[src/rtl/uart_tx.sv]
// rtl/uart_tx.sv - 8N1-style UART transmitter with integer baud divider
//
// Serialises one DATA_BITS-wide word per accepted request, LSB first:
// one start bit (0), DATA_BITS data bits, one stop bit (1), no parity.
// Every bit lasts CLKS_PER_BIT = SYS_CLK / BAUD clock cycles.
//
// Ports:
//   clk       in   system clock, rising-edge active
//   rst       in   asynchronous active-high reset
//   enable    in   block enable; low aborts any frame and holds idle
//   tx_input  in   word to transmit, sampled only when a frame is accepted
//   new_data  in   level-sensitive transmit request
//   tx_wire   out  registered serial line, idle/mark = 1
//   ready     out  high when a request would be accepted this cycle

module uart_tx #(
    parameter int DATA_BITS = 8,
    parameter int BAUD      = 9600,
    parameter int SYS_CLK   = 12000000
) (
    input  logic                 clk,
    input  logic                 rst,
    input  logic                 enable,
    input  logic [DATA_BITS-1:0] tx_input,
    input  logic                 new_data,
    output logic                 tx_wire,
    output logic                 ready
);

    localparam int CLKS_PER_BIT = SYS_CLK / BAUD;

    // Degenerate one-cycle bits or one-bit words still need a 1-bit counter.
    localparam int CNT_W = (CLKS_PER_BIT > 1) ? $clog2(CLKS_PER_BIT) : 1;
    localparam int BIT_W = (DATA_BITS > 1) ? $clog2(DATA_BITS) : 1;

    localparam logic [CNT_W-1:0] BAUD_LAST = CNT_W'(CLKS_PER_BIT - 1);
    localparam logic [BIT_W-1:0] BIT_LAST  = BIT_W'(DATA_BITS - 1);

    localparam logic [1:0] S_IDLE  = 2'd0;
    localparam logic [1:0] S_START = 2'd1;
    localparam logic [1:0] S_DATA  = 2'd2;
    localparam logic [1:0] S_STOP  = 2'd3;

    logic [1:0]           state;
    logic [CNT_W-1:0]     baud_cnt;
    logic [BIT_W-1:0]     bit_idx;
    logic [DATA_BITS-1:0] shift_reg;
    logic [DATA_BITS-1:0] shift_next;
    logic                 bit_done;

    // Last cycle of the current bit period.
    assign bit_done   = (baud_cnt == BAUD_LAST);
    assign shift_next = shift_reg >> 1;

    // Decoded from registered state only; enable is the sole input that
    // reaches ready combinationally.
    assign ready = enable && (state == S_IDLE);

    // tx_wire is registered alongside the state so the line changes exactly
    // on the edge that starts each bit and cannot glitch.
    always_ff @(posedge clk or posedge rst) begin
        if (rst) begin
            state     <= S_IDLE;
            tx_wire   <= 1'b1;
            baud_cnt  <= '0;
            bit_idx   <= '0;
            shift_reg <= '0;
        end else if (!enable) begin
            // Abort: the frame in progress is dropped, not completed.
            state    <= S_IDLE;
            tx_wire  <= 1'b1;
            baud_cnt <= '0;
            bit_idx  <= '0;
        end else begin
            case (state)
                S_IDLE: begin
                    tx_wire <= 1'b1;
                    if (new_data) begin
                        shift_reg <= tx_input;
                        baud_cnt  <= '0;
                        bit_idx   <= '0;
                        state     <= S_START;
                        tx_wire   <= 1'b0;
                    end
                end

                S_START: begin
                    if (bit_done) begin
                        baud_cnt <= '0;
                        state    <= S_DATA;
                        tx_wire  <= shift_reg[0];
                    end else begin
                        baud_cnt <= baud_cnt + CNT_W'(1);
                    end
                end

                S_DATA: begin
                    if (bit_done) begin
                        baud_cnt  <= '0;
                        shift_reg <= shift_next;
                        if (bit_idx == BIT_LAST) begin
                            state   <= S_STOP;
                            tx_wire <= 1'b1;
                        end else begin
                            bit_idx <= bit_idx + BIT_W'(1);
                            // Drive the bit that the shift is about to expose.
                            tx_wire <= shift_next[0];
                        end
                    end else begin
                        baud_cnt <= baud_cnt + CNT_W'(1);
                    end
                end

                S_STOP: begin
                    if (bit_done) begin
                        // Returning to IDLE here raises ready on the edge that
                        // ends the stop bit; a held request restarts one cycle
                        // later.
                        baud_cnt <= '0;
                        state    <= S_IDLE;
                        tx_wire  <= 1'b1;
                    end else begin
                        baud_cnt <= baud_cnt + CNT_W'(1);
                    end
                end

                default: begin
                    state   <= S_IDLE;
                    tx_wire <= 1'b1;
                end
            endcase
        end
    end

endmodule

[config.mk]
export PLATFORM = ihp-sg13g2
export DESIGN_NAME = uart_tx
export DESIGN_NICKNAME = d
export VERILOG_FILES = /design/src/rtl/uart_tx.sv
export SDC_FILE = /design/constraint.sdc
export NUM_CORES = 1
export LEC_CHECK = 0
export ABC_AREA = 0
export BUFFER_PORTS_ARGS = -buffer_cell sg13g2_buf_2
export CORE_MARGIN = 20
export CORE_UTILIZATION = 60
export CTS_BUF_LIST = sg13g2_buf_4
export DETAILED_ROUTE_END_ITERATION = 10
export PLACE_DENSITY = 0.9
export RECOVER_POWER = 100
export SLEW_MARGIN = 20
export SYNTH_ARGS = -nofsm -noshare
export SYNTH_HDL_FRONTEND = slang
export SYNTH_SLANG_ARGS = --single-unit
[constraint.sdc]
create_clock -name clk -period 1.6 [get_ports clk]
set_input_delay 0.32 -clock clk [delete_from_list [all_inputs] [get_ports clk]]
set_output_delay 0.32 -clock clk [all_outputs]
set_load 0.03 [all_outputs]
==> results of run 1 <==
## synth_stat cells
library cell and n:
a21o_1 3, a21oi_2 3, nand2b_1 1, and4_2 1, and3_2 1, inv_8 1, buf_2 3, and2_1 4
mux2_1 16, nor2b_1 3, nand2_2 1, nor2_1 15, buf_4 1, nand4_1 8, dfrbpq_1 25, nor3_1 3
nor4_2 1, xor2_1 7, nand3_1 6, nand2_1 10, a21oi_1 5, inv_1 8, xnor2_1 2, o21ai_1 11
a22oi_1 1
## stage by stage
| step | instances | setup WS (ns) | area (sq um) |
|---|---|---|---|
| after global placement | 156 | 0.383 | 2600 |
| after floorplan | 140 | 0.451 | 2470 |
| after global routing | 164 | 0.142 | 2670 |
| after CTS | 164 | 0.314 | 2690 |
| after detailed placement | 156 | 0.323 | 2600 |
| final | 164 | 0.238 | 2670 |
## metal layers
metal	track usage [%]	wire length, um
Metal2	14.6	2150
Metal5	0	0
Metal4	0	98
Metal3	7.43	1530
## power by group
group	internal [mW]	total (mW)	switching [mW]
Sequential	1.02	1.08	0.0600
Combinational	0.117	0.252	0.135
Clock	0.121	0.254	0.132
Total	1.26	1.58	0.327
## worst min-delay path by stage
| stage | from | end | slack [ns] |
|---|---|---|---|
| after CTS | enable | state[1]$_DFFE_PP0P_ | 0.31 |
| after global placement | shift_reg[7]$_DFFE_PP0P_ | shift_reg[7]$_DFFE_PP0P_ | 0.30 |
| after floorplan | shift_reg[7]$_DFFE_PP0P_ | shift_reg[7]$_DFFE_PP0P_ | 0.28 |
| after detailed placement | shift_reg[2]$_DFFE_PP0P_ | shift_reg[2]$_DFFE_PP0P_ | 0.31 |
| after global routing | enable | state[1]$_DFFE_PP0P_ | 0.31 |
| final | tx_input[7] | shift_reg[7]$_DFFE_PP0P_ | 0.31 |
## cell type report
class / instances / area, sq um
flip-flops and latches: 25 / 1220
clock buffers: 5 / 72.6
repair buffers: 20 / 165
fillers: 181 / 1190
inverters: 9 / 61.7
clock inverters: 3 / 16.3
multi-input cells: 102 / 1130
## cells by family after synthesis
family                 Yosys count  synth area share [%]
AO/OA/AOI/OAI                   23                  9.62
XOR/XNOR                         9                  5.29
buffers and inverters           13                  4.19
flip-flops                      25                  49.6
multiplexers                    16                  11.7
AND/OR/NAND/NOR                 54                  19.6
## critical path: stages (launching register included)
cell and delay [ns]:
dfrbpq_1 0.22, and3_1 0.17, and4_1 0.21, nand2_1 0.17, a21oi_2 0.25, mux2_1 0.22
==> results_tabular.tex, run 1 <==
\begin{tabular}{lr}
\hline
Metric & Value \\
\hline
\multicolumn{2}{l}{\textbf{Floorplan}} \\
Die boundary height & 104 um \\
Number of tap cells inserted & 0 \\
Effective utilization at floorplan & 64.0\% \\
Number of core rows & 16 \\
Die W & 104 um \\
Die Area & 10900 sq um \\
Number of top-level pins & 14 \\
Total core area & 3860 sq um \\
\multicolumn{2}{l}{\textbf{Routing}} \\
Antenna violation net count after detailed routing & 0 \\
Vias per inst & 6.16 \\
Number of detailed-routing iterations run before antenna repair & 4 \\
Number of DRC violations after detailed routing & 0 \\
Vias & 1010 \\
Violation count after the first detailed-route iteration & 97 \\
Routed Wire Length & 3780 um \\
Per-cell routed wire length & 23.1 um \\
\multicolumn{2}{l}{\textbf{Timing}} \\
RSZ-0062 raised after global routing & no \\
Smallest hold slack & 0.315 ns \\
Final setup skew & 0.00492 ns \\
Slew of the pin with the lowest slew margin & 0.287 ns \\
Tmin final & 1.36 ns \\
Ratio of final minimum period to clock period & 85.1\% \\
Number of pins with negative max-slew slack in the final report & 0 \\
Total negative setup slack & 0 ns \\
Total of endpoints with negative setup slack in the final report & 0 \\
Max-fanout violation count & 0 \\
Achievable clock frequency & 734 MHz \\
Hold violation total from the final report & 0 \\
Slew Limit Headroom & 88.5\% \\
\multicolumn{2}{l}{\textbf{Cells and area}} \\
Most common cell after layout, fill and taps aside & dfrbpq\_1 \\
Commonest cells after routing, fill and taps aside & 25 x dfrbpq\_1, 16 x mux2\_1, 15 x nor2\_1 \\
Layout Nets & 175 \\
Antenna Cells & 0 \\
Layout cell share with drive strength beyond 1 & 11.6\% \\
Relative area change from synthesis to final layout & 7.93\% \\
Number of flip-flops under the largest register name & 11 \\
Share of the core filled with cells & 69.1\% \\
\multicolumn{2}{l}{\textbf{Logic synthesis}} \\
Largest area contributor in the netlist & dfrbpq\_1 \\
Warnings, synthesis & 1 \\
Syn\_area\_per\_cell & 17.7 sq um \\
Synthesized netlist cell count & 140 \\
Synth area leaders & dfrbpq\_1 50\%, mux2\_1 12\%, nor2\_1 4.4\%, xor2\_1 4.1\%, o21ai\_1 4.0\% \\
Number of storage elements in the synthesis netlist & 25 \\
Netlist area before placement & 2470 sq um \\
Sequential cell area fraction in the yosys report & 49.6\% \\
Net count after synthesis & 152 \\
Area share of the largest cell type after synthesis & 49.6\% \\
Number of distinct library cells after synthesis & 25 \\
\multicolumn{2}{l}{\textbf{Clocking}} \\
\# hold bufs at CTS & 0 \\
TritonCTS buffer count & 5 \\
Clock-pin slew of the registers on the worst-case setup and hold paths & 0.05 ns \\
Num Clock Sinks & 25 \\
Post-CTS Setup Inserts & 0 \\
Number of instances resized during post-cts repair & 0 \\
TritonCTS clock tree & done \\
H-Tree Level Count & 2 \\
Clock root buffer master & buf\_4 \\
Latest clock arrival within the worst-skew pair & 0.19 ns \\
Bufs on Longest Clock Path & 2 \\
\multicolumn{2}{l}{\textbf{Setup path}} \\
Critical Path AT & 1.44 ns \\
Critical path startpoint & baud\_cnt[5]\$\_DFFE\_PP0P\_ \\
Worst Setup Start Kind & flip-flop \\
Peak fanout along the critical path & 8 \\
Worst setup path class & flip-flop to flip-flop \\
R2R Path Start & baud\_cnt[5]\$\_DFFE\_PP0P\_ \\
WP data required & 1.68 ns \\
Sort of element at the end of the critical path & flip-flop \\
Reg2Reg Setup Slack & 0.24 ns \\
Cell count of the worst reg-to-reg path & 5 \\
End point of the critical path & shift\_reg[6]\$\_DFFE\_PP0P\_ \\
Crit Reg-Reg Endpoint & shift\_reg[6]\$\_DFFE\_PP0P\_ \\
\multicolumn{2}{l}{\textbf{Pwr}} \\
Leakage power & 87.7 nW \\
Peak supply drop & 2.84 mV \\
PD cells & 593 nW/um\^{}2 \\
Power, Total & 1.58 mW \\
\multicolumn{2}{l}{\textbf{Global route}} \\
Initial antenna violation count & 0 \\
Vias in the first global route & 1081 \\
First-pass GRT wire length & 6260 um \\
GRT Residual Overflow & 0 \\
Total track usage & 5.26\% \\
Largest net degree at the start of global routing & 9 \\
\multicolumn{2}{l}{\textbf{Worst hold path}} \\
Hold crit path type & input pin to flip-flop \\
Worst hold path cell count & 3 \\
\multicolumn{2}{l}{\textbf{Place}} \\
Routability congestion estimate from global placement & 0.471 \\
Input/output buffers & 13 \\
Detailed placement HPWL & 2960 um \\
\multicolumn{2}{l}{\textbf{Job}} \\
Max-cap violations & 0 \\
\multicolumn{2}{l}{\textbf{Status}} \\
Result of the run & finished clean \\
\hline
\end{tabular}
Note: power is estimated with default switching activity, not from simulation.
==> run 2: changes to the inputs <==
--- a/config.mk
+++ b/config.mk
@@ -6,7 +6,7 @@
 export NUM_CORES = 1
 export LEC_CHECK = 0
 export ABC_AREA = 0
-export BUFFER_PORTS_ARGS = -buffer_cell sg13g2_buf_2
+export BUFFER_PORTS_ARGS = -buffer_cell sg13g2_buf_1
 export CORE_MARGIN = 20
 export CORE_UTILIZATION = 60
 export CTS_BUF_LIST = sg13g2_buf_4
==> run 2 against run 1 <==
Compared with the run above:
- die area stayed put
- flip-flop and latch count stayed put
- cell count stayed put
- worst setup slack worse by 0.027 ns
- first-iteration DRC count is 29% lower
- count of clock-buffer cells in the layout stayed put
- register-to-register slack worse by 0.03 ns
- via count is 3.3% higher
- critical endpoint is now shift_reg[2]$_DFFE_PP0P_
- highest routed layer unchanged
==> results_tabular.tex, run 2 (synthesis gave the netlist of run 1 again) <==
\begin{tabular}{lr}
\hline
Metric & Value \\
\hline
\multicolumn{2}{l}{\textbf{Status}} \\
Result of the run & finished clean \\
\multicolumn{2}{l}{\textbf{Clocking}} \\
H-Tree Level Count & 2 (unchanged) \\
Bufs on Longest Clock Path & 2 (unchanged) \\
Clock root buffer master & buf\_4 \\
Num Clock Sinks & 25 (unchanged) \\
Post-CTS Setup Inserts & 0 (unchanged) \\
Number of instances resized during post-cts repair & 0 (unchanged) \\
Clock-pin slew of the registers on the worst-case setup and hold paths & 0.05 ns (about the same) \\
\# hold bufs at CTS & 0 (unchanged) \\
TritonCTS clock tree & done \\
Latest clock arrival within the worst-skew pair & 0.19 ns (about the same) \\
TritonCTS buffer count & 5 (unchanged) \\
\multicolumn{2}{l}{\textbf{Global route}} \\
Most congested layer reported by global routing & Metal2 \\
Metal3 global-route usage & 8.11\% (+0.67 points) \\
First-pass GRT wire length & 6350 um (+1.5\%) \\
Vias in the first global route & 1076 (-0.46\%) \\
Total track usage & 5.38\% (+0.13 points) \\
Initial antenna violation count & 0 (unchanged) \\
GR Layer Usage Metal4 & 0\% (unchanged) \\
GRT Residual Overflow & 0 (unchanged) \\
Metal2 routing resource usage after global routing & 14.3\% (-0.32 points) \\
Largest net degree at the start of global routing & 9 (unchanged) \\
\multicolumn{2}{l}{\textbf{Setup path}} \\
Sort of element at the end of the critical path & flip-flop \\
Reg2Reg Setup Slack & 0.21 ns (-0.03 ns) \\
Worst Setup Start Kind & flip-flop \\
Cell count of the worst reg-to-reg path & 5 (unchanged) \\
Peak per-stage delay on the critical path & 0.26 ns (about the same) \\
Critical Path AT & 1.47 ns (+0.03 ns) \\
Peak fanout along the critical path & 8 (unchanged) \\
CP Cell Sequence & and3\_1, and4\_2, nand2\_1, a21oi\_2, mux2\_1 \\
WP data required & 1.68 ns (about the same) \\
Highest-delay cell along the critical path & a21oi\_2 \\
R2R Path Start & baud\_cnt[5]\$\_DFFE\_PP0P\_ \\
Worst setup path class & flip-flop to flip-flop \\
Crit Reg-Reg Endpoint & shift\_reg[2]\$\_DFFE\_PP0P\_ \\
\multicolumn{2}{l}{\textbf{Place}} \\
\# placed instances & 156 (unchanged) \\
Placed cell area & 2570 sq um (-0.91\%) \\
Pre-CTS setup slack & 0.292 ns (-0.0317 ns) \\
Input/output buffers & 13 (unchanged) \\
Detailed placement HPWL & 2920 um (-1.4\%) \\
Routability congestion estimate from global placement & 0.480 (+1.9\%) \\
\multicolumn{2}{l}{\textbf{Routing}} \\
Number of DRC violations after detailed routing & 0 (unchanged) \\
Vias & 1043 (+3.3\%) \\
Number of detailed-routing iterations run before antenna repair & 4 (unchanged) \\
Total length of routed Metal4 wires & 138 um (+41\%) \\
Routed Wire Length & 3740 um (-1.1\%) \\
Antenna violation net count after detailed routing & 0 (unchanged) \\
Violation count after the first detailed-route iteration & 69 (-29\%) \\
Amount of wire on Metal3 after detailed routing & 1600 um (+4.5\%) \\
DRT Metal2 WL & 2000 um (-7.1\%) \\
Per-cell routed wire length & 22.8 um (-1.1\%) \\
Vias per inst & 6.36 (+3.3\%) \\
\multicolumn{2}{l}{\textbf{Timing}} \\
Max-fanout violation count & 0 (unchanged) \\
Achievable clock frequency & 720 MHz (-2.0\%) \\
RSZ-0062 raised after global routing & no \\
Hold violation total from the final report & 0 (unchanged) \\
Total negative setup slack & 0 ns (unchanged) \\
Tmin final & 1.39 ns (+0.0273 ns) \\
Worst-case setup margin in the final layout & 0.211 ns (-0.0273 ns) \\
Total of endpoints with negative setup slack in the final report & 0 (unchanged) \\
Slew of the pin with the lowest slew margin & 0.255 ns (-0.0327 ns) \\
Number of pins with negative max-slew slack in the final report & 0 (unchanged) \\
Ratio of final minimum period to clock period & 86.8\% (+1.7 points) \\
Final setup skew & 0.00366 ns (-0.00126 ns) \\
Slew Limit Headroom & 89.8\% (+1.3 points) \\
\multicolumn{2}{l}{\textbf{Pwr}} \\
Power, Total & 1.58 mW (-0.45\%) \\
Peak supply drop & 2.50 mV (-12\%) \\
PD cells & 595 nW/um\^{}2 (+0.24\%) \\
Leakage power & 90.1 nW (+2.8\%) \\
\multicolumn{2}{l}{\textbf{Floorplan}} \\
Die Area & 10900 sq um (unchanged) \\
Die W & 104 um (unchanged) \\
Effective utilization at floorplan & 64.0\% (unchanged) \\
Total core area & 3860 sq um (unchanged) \\
Die boundary height & 104 um (unchanged) \\
Number of top-level pins & 14 (unchanged) \\
Number of core rows & 16 (unchanged) \\
Number of tap cells inserted & 0 (unchanged) \\
\multicolumn{2}{l}{\textbf{Cells and area}} \\
Finished Cell Area & 2650 sq um (-0.68\%) \\
Layout cell share with drive strength beyond 1 & 5.49\% (-6.1 points) \\
Layout Nets & 175 (unchanged) \\
Filler cell count in the final layout & 177 (-2.2\%) \\
Relative area change from synthesis to final layout & 7.20\% \\
Combined flip-flop and latch cell area & 1220 sq um (unchanged) \\
Commonest cells after routing, fill and taps aside & 25 x dfrbpq\_1, 20 x buf\_1, 16 x mux2\_1, 15 x nor2\_1 \\
Non-filler cells in the finished layout & 164 (unchanged) \\
Antenna Cells & 0 (unchanged) \\
Area of combinational cells with multiple inputs & 1130 sq um (+0.16\%) \\
Number of flip-flops under the largest register name & 11 (unchanged) \\
Most common cell after layout, fill and taps aside & dfrbpq\_1 \\
\multicolumn{2}{l}{\textbf{Worst hold path}} \\
Worst hold start & tx\_input[7] \\
Hold crit path type & input pin to flip-flop \\
Worst hold path endpoint & shift\_reg[7]\$\_DFFE\_PP0P\_ \\
Worst hold path cell count & 3 (unchanged) \\
\multicolumn{2}{l}{\textbf{Job}} \\
Max-cap violations & 0 (unchanged) \\
\hline
\end{tabular}
-- run 2: cell types whose count changed in the layout (fill, tap and decap cells not counted) --
cell / before / now
and4_1: 1 / 0
buf_1: 9 / 20
buf_2: 11 / 0
and4_2: 0 / 1
-- run 2: worst max-delay path, delay by kind of cell, from the launching register on --
family	cells	cell delay, ns
AO/OA/AOI/OAI	1	0.26
AND/OR/NAND/NOR	3	0.57
multiplexers	1	0.22
flip-flops	1	0.23
-- run 2: power breakdown --
part | internal (mW) | switching [mW]
clock network | 0.121 | 0.133
logic | 0.115 | 0.133
registers | 1.02 | 0.0570
total | 1.25 | 0.323
-- run 2: cell type report --
cell class                 count  share of cell area [%]
sequential                    25                    46.2
inverter                       9                    2.33
clock buffer                   5                    2.74
clock inverter                 3                   0.616
multi-input combinational    102                    42.6
timing repair buffer          20                    5.48
-- run 2: worst max path at each step --
stage                                     to  cells after the start                     from  slack [ns]
CTS                 shift_reg[2]$_DFFE_PP0P_                      5  baud_cnt[5]$_DFFE_PP0P_        0.28
detailed placement  shift_reg[2]$_DFFE_PP0P_                      5  baud_cnt[5]$_DFFE_PP0P_        0.29
finish              shift_reg[2]$_DFFE_PP0P_                      5  baud_cnt[5]$_DFFE_PP0P_        0.21
global route        shift_reg[2]$_DFFE_PP0P_                      5  baud_cnt[5]$_DFFE_PP0P_        0.11
global placement    shift_reg[2]$_DFFE_PP0P_                      5  baud_cnt[5]$_DFFE_PP0P_        0.33
floorplan           shift_reg[6]$_DFFE_PP0P_                      5  baud_cnt[5]$_DFFE_PP0P_        0.45
-- run 2: stage by stage --
stage,hold slack [ns],util (%)
2_1_floorplan,0.281,-
3_3_place_gp,0.292,66.7
3_5_place_dp,0.303,66.7
4_1_cts,0.308,69.0
5_1_grt,0.312,68.6
6_report,0.309,68.6
-- run 2: per-layer routing --
layer / part of all wire (%) / vias to the layer above
Metal1: - / 549
Metal2: 53 / 473
Metal3: 43 / 21
Metal4: 3.7 / 0
Metal5: 0 / -
==> run 3: changes to the inputs <==
--- a/config.mk
+++ b/config.mk
@@ -7,11 +7,13 @@
 export LEC_CHECK = 0
 export ABC_AREA = 0
 export BUFFER_PORTS_ARGS = -buffer_cell sg13g2_buf_1
+export CAP_MARGIN = 30
+export CORE_ASPECT_RATIO = 0.9
 export CORE_MARGIN = 20
-export CORE_UTILIZATION = 60
+export CORE_UTILIZATION = 55
 export CTS_BUF_LIST = sg13g2_buf_4
 export DETAILED_ROUTE_END_ITERATION = 10
-export PLACE_DENSITY = 0.9
+export PLACE_DENSITY = 0.84
 export RECOVER_POWER = 100
 export SLEW_MARGIN = 20
 export SYNTH_ARGS = -nofsm -noshare
==> run 3 against run 2 <==
Compared with the run above:
- combinational power rose by 3%
- worst setup slack better by 0.0073 ns
- hold slack got worse by 0.0013 ns
- global-route usage down 0.096 points
- critical path depth stayed put
- die area increased by 5.6%
- routed wire length is 9.4% higher
- critical endpoint is now shift_reg[4]$_DFFE_PP0P_
- largest cell class unchanged
- largest power group unchanged
==> results_tabular.tex, run 3 (synthesis gave the netlist of run 1 again) <==
\begin{tabular}{lr}
\hline
Metric & Value \\
\hline
\multicolumn{2}{l}{\textbf{Status}} \\
Result of the run & finished clean \\
\multicolumn{2}{l}{\textbf{Pwr}} \\
PD cells & 601 nW/um\^{}2 (+1.1\%) \\
Power, Total & 1.59 mW (+1.1\%) \\
Leakage power & 109 nW (+21\%) \\
Peak supply drop & 4.09 mV (+63\%) \\
\multicolumn{2}{l}{\textbf{Clocking}} \\
Latest clock arrival within the worst-skew pair & 0.20 ns (about the same) \\
Clock root buffer master & buf\_4 \\
TritonCTS clock tree & done \\
TritonCTS buffer count & 5 (unchanged) \\
\# hold bufs at CTS & 0 (unchanged) \\
H-Tree Level Count & 2 (unchanged) \\
Post-CTS Setup Inserts & 0 (unchanged) \\
Number of instances resized during post-cts repair & 0 (unchanged) \\
Bufs on Longest Clock Path & 2 (unchanged) \\
Num Clock Sinks & 25 (unchanged) \\
Clock-pin slew of the registers on the worst-case setup and hold paths & 0.05 ns (about the same) \\
\multicolumn{2}{l}{\textbf{Cells and area}} \\
Filler cell count in the final layout & 233 (+32\%) \\
Number of flip-flops under the largest register name & 11 (unchanged) \\
Area of combinational cells with multiple inputs & 1130 sq um (unchanged) \\
Combined flip-flop and latch cell area & 1220 sq um (unchanged) \\
Layout Nets & 175 (unchanged) \\
Non-filler cells in the finished layout & 164 (unchanged) \\
Antenna Cells & 0 (unchanged) \\
Most common cell after layout, fill and taps aside & dfrbpq\_1 \\
Relative area change from synthesis to final layout & 7.20\% (unchanged) \\
Commonest cells after routing, fill and taps aside & 25 x dfrbpq\_1, 20 x buf\_1, 16 x mux2\_1, 15 x nor2\_1 \\
Layout cell share with drive strength beyond 1 & 5.49\% (unchanged) \\
\multicolumn{2}{l}{\textbf{Routing}} \\
Total length of routed Metal4 wires & 192 um (+39\%) \\
Antenna violation net count after detailed routing & 0 (unchanged) \\
Vias per inst & 6.59 (+3.6\%) \\
Number of detailed-routing iterations run before antenna repair & 4 (unchanged) \\
Routed Wire Length & 4090 um (+9.4\%) \\
DRT Metal2 WL & 2260 um (+13\%) \\
Number of DRC violations after detailed routing & 0 (unchanged) \\
Vias & 1081 (+3.6\%) \\
Violation count after the first detailed-route iteration & 62 (-10\%) \\
Per-cell routed wire length & 24.9 um (+9.4\%) \\
Amount of wire on Metal3 after detailed routing & 1640 um (+2.4\%) \\
\multicolumn{2}{l}{\textbf{Timing}} \\
Tmin final & 1.38 ns (-0.00731 ns) \\
Worst-case setup margin in the final layout & 0.218 ns (+0.00731 ns) \\
Achievable clock frequency & 724 MHz (+0.53\%) \\
Max-fanout violation count & 0 (unchanged) \\
Slew Limit Headroom & 89.8\% (about the same) \\
Total negative setup slack & 0 ns (unchanged) \\
Ratio of final minimum period to clock period & 86.4\% (-0.46 points) \\
RSZ-0062 raised after global routing & no \\
Final setup skew & 0.00325 ns (-0.000410 ns) \\
Total of endpoints with negative setup slack in the final report & 0 (unchanged) \\
Number of pins with negative max-slew slack in the final report & 0 (unchanged) \\
Slew of the pin with the lowest slew margin & 0.256 ns (+0.00160 ns) \\
Hold violation total from the final report & 0 (unchanged) \\
\multicolumn{2}{l}{\textbf{Place}} \\
Pre-CTS setup slack & 0.308 ns (+0.0159 ns) \\
\# placed instances & 156 (unchanged) \\
Detailed placement HPWL & 3090 um (+6.0\%) \\
Routability congestion estimate from global placement & 0.461 (-4.0\%) \\
Input/output buffers & 13 (unchanged) \\
\multicolumn{2}{l}{\textbf{Worst hold path}} \\
Hold crit path type & input pin to flip-flop \\
\multicolumn{2}{l}{\textbf{Setup path}} \\
Peak fanout along the critical path & 8 (unchanged) \\
Critical Path AT & 1.46 ns (about the same) \\
WP data required & 1.68 ns (about the same) \\
Worst setup path class & flip-flop to flip-flop \\
Sort of element at the end of the critical path & flip-flop \\
Worst Setup Start Kind & flip-flop \\
\multicolumn{2}{l}{\textbf{Global route}} \\
GR Layer Usage Metal4 & 0.592\% (+0.59 points) \\
Largest net degree at the start of global routing & 9 (unchanged) \\
Metal2 routing resource usage after global routing & 13.7\% (-0.51 points) \\
GRT Residual Overflow & 0 (unchanged) \\
Metal3 global-route usage & 7.71\% (-0.40 points) \\
Most congested layer reported by global routing & Metal2 \\
Initial antenna violation count & 0 (unchanged) \\
First-pass GRT wire length & 6570 um (+3.5\%) \\
Vias in the first global route & 1069 (-0.65\%) \\
Total track usage & 5.29\% (-0.096 points) \\
\multicolumn{2}{l}{\textbf{Floorplan}} \\
Effective utilization at floorplan & 58.3\% (-5.7 points) \\
Die Area & 11500 sq um (+5.6\%) \\
Number of top-level pins & 14 (unchanged) \\
Number of core rows & 16 (unchanged) \\
Die W & 111 um (+6.2\%) \\
Total core area & 4240 sq um (+9.8\%) \\
Number of tap cells inserted & 0 (unchanged) \\
Die boundary height & 104 um (-0.56\%) \\
\multicolumn{2}{l}{\textbf{Job}} \\
Max-cap violations & 0 (unchanged) \\
\hline
\end{tabular}
-- run 3: report_power, final --
group	internal, mW	total [mW]	switching, mW
logic	0.115	0.255	0.140
registers	1.02	1.08	0.0641
clock network	0.121	0.257	0.136
total	1.25	1.59	0.340
-- run 3: worst paths after layout --
path / end / slack, ns / cells after the start / startpoint
worst max-delay path: shift_reg[4]$_DFFE_PP0P_ / 0.22 / 5 / baud_cnt[5]$_DFFE_PP0P_
worst min-delay path: shift_reg[7]$_DFFE_PP0P_ / 0.31 / 3 / tx_input[7]
worst max register to register: shift_reg[4]$_DFFE_PP0P_ / 0.22 / 5 / baud_cnt[5]$_DFFE_PP0P_
worst min register to register: shift_reg[7]$_DFFE_PP0P_ / 0.32 / 2 / shift_reg[7]$_DFFE_PP0P_
max in group asynchronous: bit_idx[2]$_DFFE_PP0P_ / 0.65 / 4 / rst
min in group asynchronous: baud_cnt[0]$_DFFE_PP0P_ / 0.48 / 2 / rst
-- run 3: layout make-up --
cell class / count / area share [%]
Multi-Input combinational cell: 102 / 42.6
Clock buffer: 5 / 2.74
Inverter: 9 / 2.33
Clock inverter: 3 / 0.616
Sequential cell: 25 / 46.2
Timing Repair Buffer: 20 / 5.48
-- run 3: critical path, stage by stage (launching register included) --
cell and delay, ns:
dfrbpq_1 0.22, and3_1 0.17, and4_2 0.22, nand2_1 0.16, a21oi_2 0.26, mux2_1 0.23
-- run 3: routing by layer --
metal   vias to the layer above  part of all wire, %
Metal5                        -                    0
Metal4                        0                  4.7
Metal2                      494                   55
Metal1                      551                    -
Metal3                       36                   40
-- run 3: metrics by stage --
step                      area, sq um  hold WS (ns)  util [%]
final                            2650         0.308      62.5
after global routing             2650         0.296      62.5
after CTS                        2670         0.299      62.9
after detailed placement         2580         0.302      60.8
after global placement           2580         0.309      60.8
after floorplan                  2470         0.281         -
